## config.mk

```make
export PLATFORM = ihp-sg13g2
export DESIGN_NAME = single_port_ram_loader
export DESIGN_NICKNAME = d
export VERILOG_FILES = /design/src/rtl/single_port_ram_loader.sv
export SDC_FILE = /design/constraint.sdc
export NUM_CORES = 1
export LEC_CHECK = 0
export ABC_AREA = 1
export BUFFER_PORTS_ARGS = -buffer_cell sg13g2_buf_2
export CELL_PAD_IN_SITES_DETAIL_PLACEMENT = 1
export CELL_PAD_IN_SITES_GLOBAL_PLACEMENT = 1
export CORE_MARGIN = 24
export CORE_UTILIZATION = 51
export DETAILED_ROUTE_END_ITERATION = 7
export PLACE_DENSITY = 0.94
export SETUP_SLACK_MARGIN = 0.1
export SKIP_LAST_GASP = 1
export SYNTH_ARGS = -nofsm -noshare
export SYNTH_HDL_FRONTEND = slang
export SYNTH_SLANG_ARGS = --single-unit
```

## constraint.sdc

```tcl
create_clock -name clk -period 1.5 [get_ports clk]
set_input_delay 0.3 -clock clk [delete_from_list [all_inputs] [get_ports clk]]
set_output_delay 0.3 -clock clk [all_outputs]
set_load 0.05 [all_outputs]
```

## src/rtl/single_port_ram_loader.sv

```systemverilog
// Sequential loader that fills a small RAM from the top index downward and
// exposes it for combinational readback in load order.
module single_port_ram_loader #(
    parameter int DATA_WIDTH = 8,
    parameter int ADDR_WIDTH = 3
) (
    input  logic                  clk,
    input  logic                  reset,
    input  logic                  start,
    input  logic                  in_valid,
    input  logic [DATA_WIDTH-1:0] in_data,
    output logic                  in_ready,
    input  logic [ADDR_WIDTH-1:0] rd_addr,
    output logic [DATA_WIDTH-1:0] rd_q,
    output logic                  busy,
    output logic                  done,
    output logic [ADDR_WIDTH:0]   wr_count
);

    localparam int DEPTH = 1 << ADDR_WIDTH;

    localparam logic [1:0] ST_IDLE = 2'd0;
    localparam logic [1:0] ST_LOAD = 2'd1;
    localparam logic [1:0] ST_DONE = 2'd2;

    logic [1:0]            state;
    logic [DATA_WIDTH-1:0] mem [DEPTH];
    logic [DEPTH-1:0]      mask;
    logic                  xfer;
    logic                  last;
    logic [ADDR_WIDTH-1:0] wr_idx;
    logic [ADDR_WIDTH-1:0] rd_idx;

    assign in_ready = (state == ST_LOAD);
    assign busy     = (state == ST_LOAD);
    assign done     = (state == ST_DONE);
    assign xfer     = in_valid && in_ready;

    // DEPTH-1-x in ADDR_WIDTH bits is the bitwise inverse of x.
    assign wr_idx = ~wr_count[ADDR_WIDTH-1:0];
    assign rd_idx = ~rd_addr;
    assign last   = (wr_count[ADDR_WIDTH-1:0] == {ADDR_WIDTH{1'b1}});

    assign rd_q = mask[rd_idx] ? mem[rd_idx] : '0;

    always_ff @(posedge clk) begin
        if (reset) begin
            state    <= ST_IDLE;
            wr_count <= '0;
            mask     <= '0;
        end else begin
            case (state)
                ST_IDLE, ST_DONE: begin
                    if (start) begin
                        state    <= ST_LOAD;
                        wr_count <= '0;
                        mask     <= '0;
                    end
                end
                ST_LOAD: begin
                    if (in_valid) begin
                        mask[wr_idx] <= 1'b1;
                        wr_count     <= wr_count + 1'b1;
                        if (last) state <= ST_DONE;
                    end
                end
                default: state <= ST_IDLE;
            endcase
        end
    end

    // Storage is not reset; the mask alone decides what readback exposes.
    always_ff @(posedge clk) begin
        if (xfer && !reset) mem[wr_idx] <= in_data;
    end

endmodule

```

**After elaboration in Yosys (flattened, before gate mapping)**

Memory sizes are Yosys's and may differ from the RTL's.
Cells that the tools add are included.

- Register bits after elaboration: 14
- Bits in writable memories: 64
- Input bits: 15
- Output and inout port bits: 15
- Logic and storage cells: 43
- Memories kept: 1

Memories:

| name | depth | bits a word | rd ports | clocked after Yosys merged registers in | wr ports | line | source |
|---|---|---|---|---|---|---|---|
| mem | 8 | 8 | 1 | 0 | 1 | 27 | `logic [DATA_WIDTH-1:0] mem [DEPTH];` |

- Add/sub/neg operators: 1
- Order comparisons: 3
- Equality and inequality tests: 6
- Muxes and demuxes: 17
- Bitwise gates (word level): 3
- Reductions and logical operators: 9

Operators with widths:

| operator | number |
|---|---|
| $mux W8 | 3 |
| $pmux W8 S2 | 1 |
| $lt A3 B4 Y1 const B | 2 |
| $mux W4 | 2 |
| $or A8 B8 Y8 | 1 |
| $pmux W4 S2 | 1 |
| $mux W2 | 3 |
| $not A3 Y3 | 2 |
| $reduce_and A3 Y1 | 2 |
| $add A4 B1 Y4 const B | 1 |
| $mux W1 | 4 |
| $ne A2 B2 Y1 const B | 2 |
| $pmux W2 S2 | 1 |
| $bmux W1 S3 | 1 |
| $demux W1 S3 | 1 |
| $eq A3 B3 Y1 const B | 1 |
| $ge A3 B1 Y1 const B | 1 |
| $logic_and A1 B1 Y1 | 3 |
| $eq A2 B1 Y1 const B | 1 |
| $eq A2 B2 Y1 const B | 1 |
| $logic_not A2 Y1 | 1 |
| $ne A2 B1 Y1 const B | 1 |
| $reduce_bool A2 Y1 | 1 |
| $reduce_or A2 Y1 | 1 |
| $logic_not A1 Y1 | 1 |

**Logic depth before layout (Yosys ltp)**

Gate-level depths: netlist of the first run.

- Word-level depth: 8
- Gate-level depth with buffers: 9
- Gate-level depth less buffers: 7

**Worst setup path before layout of the first run**

OpenSTA, ideal clock, no wires.

- Path type: input -> output
- Start: input port rd_addr[1]
- End: output port rd_q[6]
- Arrival: 1.158 ns
- Path slack: 0.042 ns
- Stages on the path: 8
- Buffers on the path: 2
- Cell sequence: buf_2 -> inv_2 -> buf_2 -> nor2b_1 -> nand2_1 -> a21oi_1 -> nor2_1 -> nor2_1

- Cells in the longest elaborated chain, start to end: 4
- Elaborated cells on any way between the ends: 5
- Classes of those cells: mux (3); bitwise (1); memory (1)

RTL lines:

| element | line | source |
|---|---|---|
| start: declaration | 13 | `input logic [ADDR_WIDTH-1:0] rd_addr,` |
| $not A3 Y3 * | 41 | `assign rd_idx = ~rd_addr;` |
| $bmux W1 S3 | 44 | `assign rd_q = mask[rd_idx] ? mem[rd_idx] : '0;` |
| $mux W1 (implied by the code) | 44 |  |
| $mux W8 * | 44 |  |
| end: declaration | 14 | `output logic [DATA_WIDTH-1:0] rd_q,` |

Every way passes the cells marked *; elsewhere a longest branch is shown, timed or not. The select of a mux whose other input is x is not followed.

**Worst setup path in the final report of the first run**

- Start: register mask[2]
- End: output port rd_q[0]

- Cells in the longest elaborated chain, start to end: 3

RTL lines:

| element | line | source |
|---|---|---|
| start: declaration | 28 | `logic [DEPTH-1:0] mask;` |
| start signal: assignment | 50 | `mask <= '0;` |
| start signal: assignment | 57 | `mask <= '0;` |
| start signal: indexed assignment | 62 | `mask[wr_idx] <= 1'b1;` |
| $bmux W1 S3 | 44 |  |
| $mux W1 (implied by the code) | 44 |  |
| $mux W8 | 44 |  |

No other way between the ends. The select of a mux whose other input is x is not followed.

==> results of run 1 <==
-- stage by stage --
stage | TNS, ns | instance area (sq um) | hold slack (ns) | setup slack (ns) | total power [uW]
final | 0 | 8950 | 0.116 | 0.0393 | 5030
after global routing | -0.251 | 8950 | 0.0845 | -0.0399 | 5220
after CTS | 0 | 8840 | 0.0957 | 0.0370 | 5030
after detailed placement | -0.133 | 8210 | 0.280 | -0.0411 | 3620
after global placement | 0 | 8210 | 0.276 | 0.0643 | 3580
after floorplan | 0 | 7800 | 0.266 | 0.0420 | 3460
-- cell usage in the layout (no fill, tap or decap), drive strengths merged --
cell    Yosys  layout
nor2       31      31
nor3        5       5
nand2     145     145
inv        65      67
buf        23      98
dfrbpq     78      78
o21ai      67      67
nand3      32      32
a21oi      29      29
nand2b     18      18
nor2b      10      10
tiehi       1      78
-- registers in the layout, summed over array words and instances, names as in the netlist --
name,cells
wr_count,4
mem,64
mask,8
state,2
-- repair_timing --
item	4_1_cts	5_1_grt
endpoints found under the setup margin	8	14
setup buffers	2	6
gates resized for setup	39	13
pin swaps	10	8
-- routing by layer --
layer	track usage [%]	vias up	share of wire [%]
Metal5	0	-	0.48
Metal4	0.111	10	5.5
Metal2	21.8	1707	53
Metal1	-	1873	-
Metal3	12.4	115	41
-- cell families (layout without fill, tap and decap cells) --
| kind of cell | after synthesis | in the layout |
|---|---|---|
| simple gates | 241 | 241 |
| flops | 78 | 78 |
| buf+inv | 88 | 165 |
| other cells | 1 | 78 |
| compound gates | 96 | 96 |
-- final cells by class --
cell class	instances	area, sq um	share of cell area, %
inverter	65	377	4.22
clock inverter	2	10.9	0.122
sequential	78	3820	42.7
clock buffer	17	392	4.38
multi-input combinational	337	2860	32.0
tie	78	566	6.33
timing repair buffer	81	916	10.2
-- critical path, stage by stage (launching register included) --
cell,delay [ns]
dfrbpq_1,0.18
inv_2,0.04
nand2_2,0.03
nand3_1,0.09
nand3_1,0.09
nand2_2,0.11
buf_8,0.11
nor2_2,0.07
buf_8,0.10
-- worst min-delay path by stage --
stage	start	to	slack, ns	depth (start not counted)
floorplan	mem[1][5]	mem[1][5]	0.27	2
finish	reset	state[0]	0.12	2
global placement	mem[6][7]	mem[6][7]	0.28	2
CTS	reset	state[0]	0.1	2
detailed placement	mem[6][5]	mem[6][5]	0.28	2
global route	reset	state[0]	0.08	2
-- power by group through the flow --
stage | combinational, uW | sequential, uW | clock, uW
after floorplan | 315 | 3150 | 0
after global placement | 430 | 3150 | 0
after detailed placement | 461 | 3160 | 0
after CTS | 510 | 3130 | 1390
after global routing | 590 | 3150 | 1490
final | 530 | 3130 | 1360
==> flow_summary.toml, run 1 <==
[drt]
detail_route.wl_per_cell_um = 25.2
metal3WireLength_mm = 6.87
metal2_length_mm = 8.76
firstDrtPassIters = 4
drt_iter0_drc = 216
ant_nets = 0
drc = 0
drt-total-wl_mm = 16.6
post_drt_via_cell_ratio = 5.63
wl_metal4_um = 906
vias = 3705

[outcome]
violations = "max-fanout violations"
status = "finished with violations"

[logic_synthesis]
ys_seq_area_share_pct = 52.8
synth_warnings = 1
yosys.area_share.simple_pct = 26.4
synth_comb_area_leader = "simple AND/OR/NAND/NOR gates"
ys_seq_elements = 78
synth_cell_types = 19
netlist_area_sq_mm = 0.00724
synth_top_area_cell = "dfrbpq_1"
synth_most_common_cell = "nand2_1"
synth_compound_area_share_pct = 12.0
synthMuxAreaShare_pct = 0
synth_top_flop_cell = "dfrbpq_1"
synth_commonest_cells = "136 x nand2_1, 78 x dfrbpq_1, 67 x o21ai_1"
synth_area_leaders = "dfrbpq_1 53%, nand2_1 14%, o21ai_1 8.4%"
netlist.area_leader.share_pct = 52.8
syn_inst = 504
synth_area_per_cell_sq_um = 14.4
synthXorXnorAreaFrac_pct = 0

[pwr]
power_frac_comb_pct = 10.5
p_per_area_mw_per_mm2 = 562
peakVddDrop_mv = 7.60
p_sw_uw = 951
switching_share_pct = 18.9
clkPwrFrac_pct = 27.1
power.internal_uw = 4080
seqPwrFrac_pct = 62.3
leakagePower_uw = 0.253

[die]
rows = 30
die-area_sq_mm = 0.0279
initial_core_util_pct = 53.6
die_height_um = 167
tapCellCount = 0
io_pins = 30
core-area_sq_mm = 0.0135
die_width_um = 167

[critical_path]
cp_data_required_time_ns = 1.20
worstPathMaxFanout = 5
cp.arrival_ns = 1.16
reg2reg_slack_ns = 0.31
critical_path_class = "flip-flop to output port"
rr_startpoint = "state[0]"
critPathCaptureType = "output port"
cp-endpoint = "rd_q[0]"
cp-startpoint = "mask[2]"
rr_endpoint = "mem[6][4]"
reg2reg_depth = 9
startpoint_type = "flip-flop"

[global_route]
grt.total_usage_pct = 8.31
grt-ovfl-total = 0
grt_pass1_vias = 3884
grt_pass1_wl_mm = 26.7
grt_max_degree = 17
antenna_found_initial = 0

[sta]
rsz0062_at_grt = "true"
slew_headroom_pct = 90.6
drv_fanout = 1
finClkSkew_ns = 0.00445
finalCritPeriodShare_pct = 97.4
slew_viol_final = 0
setup_viol = 0
max_slew.worst_pin.slew_ns = 0.235
finalHoldViolations = 0
fin_crit_ns = 1.46
fmax_mhz = 685

[placement]
hpwl_mm = 12.0
routabilityCongestion = 0.521
dp.cells = 631
io_buffers = 29

[finish]
fill_cells = 955
nets = 673
area_delta_synth_final_pct = 23.6
drive_gt1_share_pct = 15.8
instances_no_fill = 658
n_antenna_cell = 0
postLayoutCoreUtil_pct = 66.3

[clock_network]
clkTransAtPathRegs_ns = 0.04
h-tree-depth = 4
cts_tree = "built"
ctsHoldBuffers = 0
worstSkewPairLatency_ns = 0.33
cts_max_path_buffers = 2
cts.sinks = 78
ctsRootBufferMaster = "buf_4"
cts-buffers-inserted = 17

[job]
drv_cap = 0

[min_path]
hp-class = "input pin to flip-flop"
Power figures use the tool's default switching activity.
==> inputs of run 2 (changes only) <==
--- a/config.mk
+++ b/config.mk
@@ -9,6 +9,7 @@
 export BUFFER_PORTS_ARGS = -buffer_cell sg13g2_buf_2
 export CELL_PAD_IN_SITES_DETAIL_PLACEMENT = 1
 export CELL_PAD_IN_SITES_GLOBAL_PLACEMENT = 1
+export CORE_ASPECT_RATIO = 1.75
 export CORE_MARGIN = 24
 export CORE_UTILIZATION = 51
 export DETAILED_ROUTE_END_ITERATION = 7
==> run 2 against run 1 <==
The flow still finishes with violations (max-fanout violations). Flip-flop and latch count stayed put. Sequential power hardly changed. Global-route usage is 0.93 points higher. Power is 19% higher. Critical endpoint is now rd_q[3]. Largest cell class unchanged. Critical path type is now input pin to output port. Utilization is 0.44 points lower. Cell count is 1.2% lower. Die area is 1.6% higher. Worst setup slack worse by 0.016 ns.
==> flow_summary.toml, run 2 (same netlist as run 1, synthesis figures left out) <==
[global_route]
grt_pass1_vias = 3979
grt-ovfl-total = 0
grt.total_usage_pct = 9.24
grt_pass1_wl_mm = 28.7
grt_max_degree = 17
antenna_found_initial = 0

[job]
drv_cap = 0

[outcome]
status = "finished with violations"
violations = "max-fanout violations"

[placement]
routabilityCongestion = 0.534
io_buffers = 29
dp_slack_ns = 0.0223
hpwl_mm = 12.6

[drt]
metal3WireLength_mm = 6.62
vias = 3935
firstDrtPassIters = 5
detail_route.wl_per_cell_um = 28.8
drt_iter0_drc = 296
post_drt_via_cell_ratio = 6.05
drt-total-wl_mm = 18.7
drc = 0
ant_nets = 0
metal2_length_mm = 10.6
wl_metal4_mm = 1.51

[finish]
nets = 665
largest_register_ffs = 64
top_regs = "mem x64, mask x8, wr_count x4"
final_common_cell = "nand2_1"
final_cell_mix = "132 x nand2_1, 78 x tiehi, 77 x dfrbpq_1"
top_register = "mem"
drive_gt1_share_pct = 15.2
area_delta_synth_final_pct = 26.6
n_antenna_cell = 0

[die]
die-area_sq_mm = 0.0284
die_height_um = 206
initial_core_util_pct = 52.0
tapCellCount = 0
io_pins = 30
core-area_sq_mm = 0.0139
die_width_um = 138
rows = 41

[clock_network]
cts-buffers-inserted = 17
cts_tree = "built"
h-tree-depth = 4
cts_max_path_buffers = 2
cts.sinks = 78
ctsRootBufferMaster = "buf_8"
worstSkewPairLatency_ns = 0.30
ctsHoldBuffers = 0
clkTransAtPathRegs_ns = 0.03

[pwr]
power_frac_comb_pct = 8.9
leakagePower_uw = 0.273
peakVddDrop_mv = 15.2
clkPwrFrac_pct = 38.5
p_sw_uw = 1110
p_per_area_mw_per_mm2 = 652
seqPwrFrac_pct = 52.6
power.internal_uw = 4860
switching_share_pct = 18.6

[sta]
finClkSkew_ns = 0.0127
fmax_mhz = 677
fin_crit_ns = 1.48
slew_headroom_pct = 89.3
finalCritPeriodShare_pct = 98.5
setup_ws_ns = 0.0229
max_slew.worst_pin.slew_ns = 0.268
finalHoldViolations = 0
slew_viol_final = 0
drv_fanout = 1
setup_viol = 0
rsz0062_at_grt = "true"
fin_hold_ws_ns = 0.155

[critical_path]
cp_slowest_cell = "buf_4"
cp_data_required_time_ns = 1.20
reg2reg_depth = 6
crit_chain = "buf_2 -> buf_2 -> buf_4 -> nand2_1 -> nand3_1 -> a21oi_2 -> nor2_1 -> nor2_2 -> buf_8"
worstPathMaxFanout = 8
critPathCaptureType = "output port"
critical_path_class = "input pin to output port"
max_stage_delay_ns = 0.14
cp.arrival_ns = 1.18
cp_common_cell = "buf_2"
startpoint_type = "input pin"

[min_path]
whs_path_depth = 2
hp-class = "input pin to flip-flop"
==> run 2: changes by cell type in the layout (fill, tap and decap cells not counted), sizes merged <==
cell,previous run,this run
buf,98,90
==> run 2: worst paths after layout <==
check	start	end	slack, ns
max	rd_addr[0]	rd_q[3]	0.02
min	reset	state[0]	0.15
max reg2reg	wr_count[0]	mem[3][0]	0.19
min reg2reg	mem[5][6]	mem[5][6]	0.29
==> run 2: stage by stage <==
stage / total power (uW) / cell area, sq um / std cells / TNS [ns] / util (%)
after floorplan: 3460 / 7800 / 581 / 0 / -
after global placement: 3580 / 8130 / 628 / 0 / 58.5
after detailed placement: 3610 / 8130 / 628 / 0 / 58.5
after CTS: 5940 / 9110 / 648 / 0 / 65.5
after global routing: 6130 / 9160 / 650 / -0.0184 / 65.9
final: 5970 / 9160 / 650 / 0 / 65.9
==> run 2: worst max-delay path: cells and delay by family <==
kind / cells / cell delay, ns
buffers and inverters: 4 / 0.45
and+or+nand+nor: 4 / 0.36
AOI/OAI and AO/OA: 1 / 0.08
==> run 2: power by group through the flow <==
stage | registers [uW] | logic, uW | clock network, uW
floorplan | 3150 | 315 | 0
global placement | 3150 | 429 | 0
detailed placement | 3160 | 451 | 0
CTS | 3140 | 503 | 2300
global route | 3150 | 588 | 2400
finish | 3140 | 531 | 2300
==> run 2: timing repair <==
action | in CTS | in global routing
endpoints found under the setup margin | 8 | 10
pin swaps | 11 | 4
gates resized for setup | 41 | 9
setup buffers | 1 | 2
gates cloned | 0 | 0
==> run 2: layout make-up <==
class | count | area, sq um
fillers | 953 | 4750
flip-flops and latches | 78 | 3820
multi-input cells | 337 | 2850
repair buffers | 73 | 795
clock buffers | 17 | 749
tie cells | 78 | 566
inverters | 65 | 370
clock inverters | 2 | 10.9
==> run 2: layer usage <==
layer	track usage, %	vias up	share of wire (%)
Metal5	0	-	0
Metal3	11.3	182	35
Metal4	1.23	0	8.0
Metal2	26.5	1890	57
Metal1	-	1863	-
==> inputs of run 3 (changes only) <==
--- a/config.mk
+++ b/config.mk
@@ -13,7 +13,7 @@
 export CORE_MARGIN = 24
 export CORE_UTILIZATION = 51
 export DETAILED_ROUTE_END_ITERATION = 7
-export PLACE_DENSITY = 0.94
+export PLACE_DENSITY_LB_ADDON = 0.1
 export SETUP_SLACK_MARGIN = 0.1
 export SKIP_LAST_GASP = 1
 export SYNTH_ARGS = -nofsm -noshare
==> run 3 against run 2 <==
Via count fell by 9.0%. Count of clock-buffer cells in the layout did not move. Routed wire length fell by 15%. Sequential share of layout area fell by 0.69 points. Global-route usage fell by 1.4 points. Highest routed layer unchanged. The run still ends with max-fanout violations unresolved. First-iteration DRC count fell by 45%. Cell count rose by 0.31%.
==> flow_summary.toml, run 3 (same netlist as run 1, synthesis figures left out) <==
[drt]
detail_route.wl_per_cell_um = 24.5
drt_iter0_drc = 163
ant_nets = 0
vias = 3579
drt-total-wl_mm = 16.0
post_drt_via_cell_ratio = 5.49
drc = 0
firstDrtPassIters = 4

[pwr]
clkPwrFrac_pct = 38.2
leakagePower_uw = 0.272
finalPower_uw = 5940
p_sw_uw = 1060
seqPwrFrac_pct = 52.9
p_per_area_mw_per_mm2 = 638
peakVddDrop_mv = 7.52
power.internal_uw = 4880
power_frac_comb_pct = 8.9
switching_share_pct = 17.9

[outcome]
violations = "max-fanout violations"
status = "finished with violations"

[min_path]
hp-class = "input pin to flip-flop"
hp-start = "reset"
hold_end = "state[0]"
whs_path_depth = 2

[critical_path]
reg2reg_depth = 8
crit_chain = "buf_8 -> buf_8 -> buf_2 -> nand2_1 -> nand3_1 -> a21oi_1 -> nor2_2 -> nor2_2 -> buf_8"
max_stage_delay_ns = 0.14
cp.arrival_ns = 1.12
cp_top_family = "buffers and inverters"
cp_slowest_cell = "a21oi_1"
cp_data_required_time_ns = 1.20
startpoint_type = "input pin"
critical_path_class = "input pin to output port"
cp_common_cell = "buf_8"
reg2reg_slack_ns = 0.25
cp_num_buf_inv = 4
rr_startpoint = "state[0]"
worstPathMaxFanout = 7
critPathCaptureType = "output port"
rr_endpoint = "mem[2][2]"

[global_route]
use_metal2_pct = 22.9
grt_pass1_vias = 3620
grt-busiest-layer = "Metal2"
grt-ovfl-total = 0
grt_pass1_wl_mm = 24.4
grt_util_metal3_pct = 9.83
antenna_found_initial = 0
grt.total_usage_pct = 7.87
grt_max_degree = 17
metal4_usage_pct = 0.475

[sta]
slew_headroom_pct = 87.6
finalHoldViolations = 0
slew_viol_final = 0
drv_fanout = 1
fin_crit_ns = 1.42
finalCritPeriodShare_pct = 94.6
finClkSkew_ns = 0.00961
setup_viol = 0
rsz0062_at_grt = "true"
max_slew.worst_pin.slew_ns = 0.312
fin_hold_ws_ns = 0.156
fmax_mhz = 705

[die]
die_height_um = 206
io_pins = 30
rows = 41
die_width_um = 138
tapCellCount = 0
die-area_sq_mm = 0.0284
initial_core_util_pct = 52.0
core-area_sq_mm = 0.0139

[finish]
fill_cells = 956
nets = 667
drive_gt1_share_pct = 16.1
seq_area_sq_mm = 0.00382
multi_input_area_sq_mm = 0.00286
top_regs = "mem x64, mask x8, wr_count x4"
instances_no_fill = 652
n_antenna_cell = 0
final_cell_mix = "132 x nand2_1, 78 x dfrbpq_1, 78 x tiehi"
final_common_cell = "nand2_1"
largest_register_ffs = 64
area_delta_synth_final_pct = 28.7
fin_area_sq_mm = 0.00931
postLayoutCoreUtil_pct = 66.9
top_register = "mem"

[clock_network]
clkTransAtPathRegs_ns = 0.03
h-tree-depth = 4
cts_max_path_buffers = 2
ctsRootBufferMaster = "buf_8"
cts.sinks = 78
cts_tree = "built"
worstSkewPairLatency_ns = 0.29
cts-buffers-inserted = 17
ctsHoldBuffers = 0

[placement]
io_buffers = 29
dp.cells = 627
place_area_sq_mm = 0.00816
hpwl_mm = 12.1
routabilityCongestion = 0.539

[job]
drv_cap = 0
run 3: layout make-up:
cell class,instances,area share (%)
tie cells,78,6.08
inverters,65,3.99
flip-flops and latches,78,41.0
clock inverters,2,0.117
repair buffers,75,9.96
clock buffers,17,8.05
multi-input cells,337,30.8
run 3: layer usage:
layer / wire length [um] / share of wire (%)
Metal2: 9730 / 61
Metal4: 652 / 4.1
Metal5: 0 / 0
Metal3: 5580 / 35
run 3: per-stage QoR:
stage          TNS [ns]  setup slack, ns
3_5_place_dp    -0.0283          -0.0151
2_1_floorplan         0           0.0420
6_report              0           0.0809
3_3_place_gp          0           0.0225
5_1_grt               0           0.0198
4_1_cts               0            0.100
run 3: timing repair:
action                                  in CTS  in global routing
setup buffers                                1                  5
endpoints found under the setup margin       8                 13
gates resized for setup                     53                  6
pin swaps                                    4                 18
gates cloned                                 0                  0
run 3: power by group through the flow:
stage | clock network (uW) | logic [uW] | registers (uW)
detailed placement | 0 | 454 | 3160
global placement | 0 | 437 | 3160
CTS | 2300 | 514 | 3140
finish | 2270 | 530 | 3140
floorplan | 0 | 315 | 3150
global route | 2380 | 587 | 3150
run 3: how the worst max path moves through the flow:
stage	startpoint	endpoint	slack, ns	cells after the start
3_3_place_gp	rd_addr[1]	rd_q[0]	0.02	9
4_1_cts	mask[5]	rd_q[3]	0.10	8
5_1_grt	mask[1]	rd_q[6]	0.02	8
3_5_place_dp	rd_addr[0]	rd_q[6]	-0.02	9
6_report	rd_addr[0]	rd_q[0]	0.08	9
2_1_floorplan	rd_addr[1]	rd_q[6]	0.04	8
run 3: worst register-to-register path: cells and delay by family (launching register included):
| family | cells | stage delay (ns) |
|---|---|---|
| and+or+nand+nor | 4 | 0.47 |
| buffers and inverters | 3 | 0.34 |
| DFF | 1 | 0.21 |
| AOI/OAI and AO/OA | 1 | 0.11 |
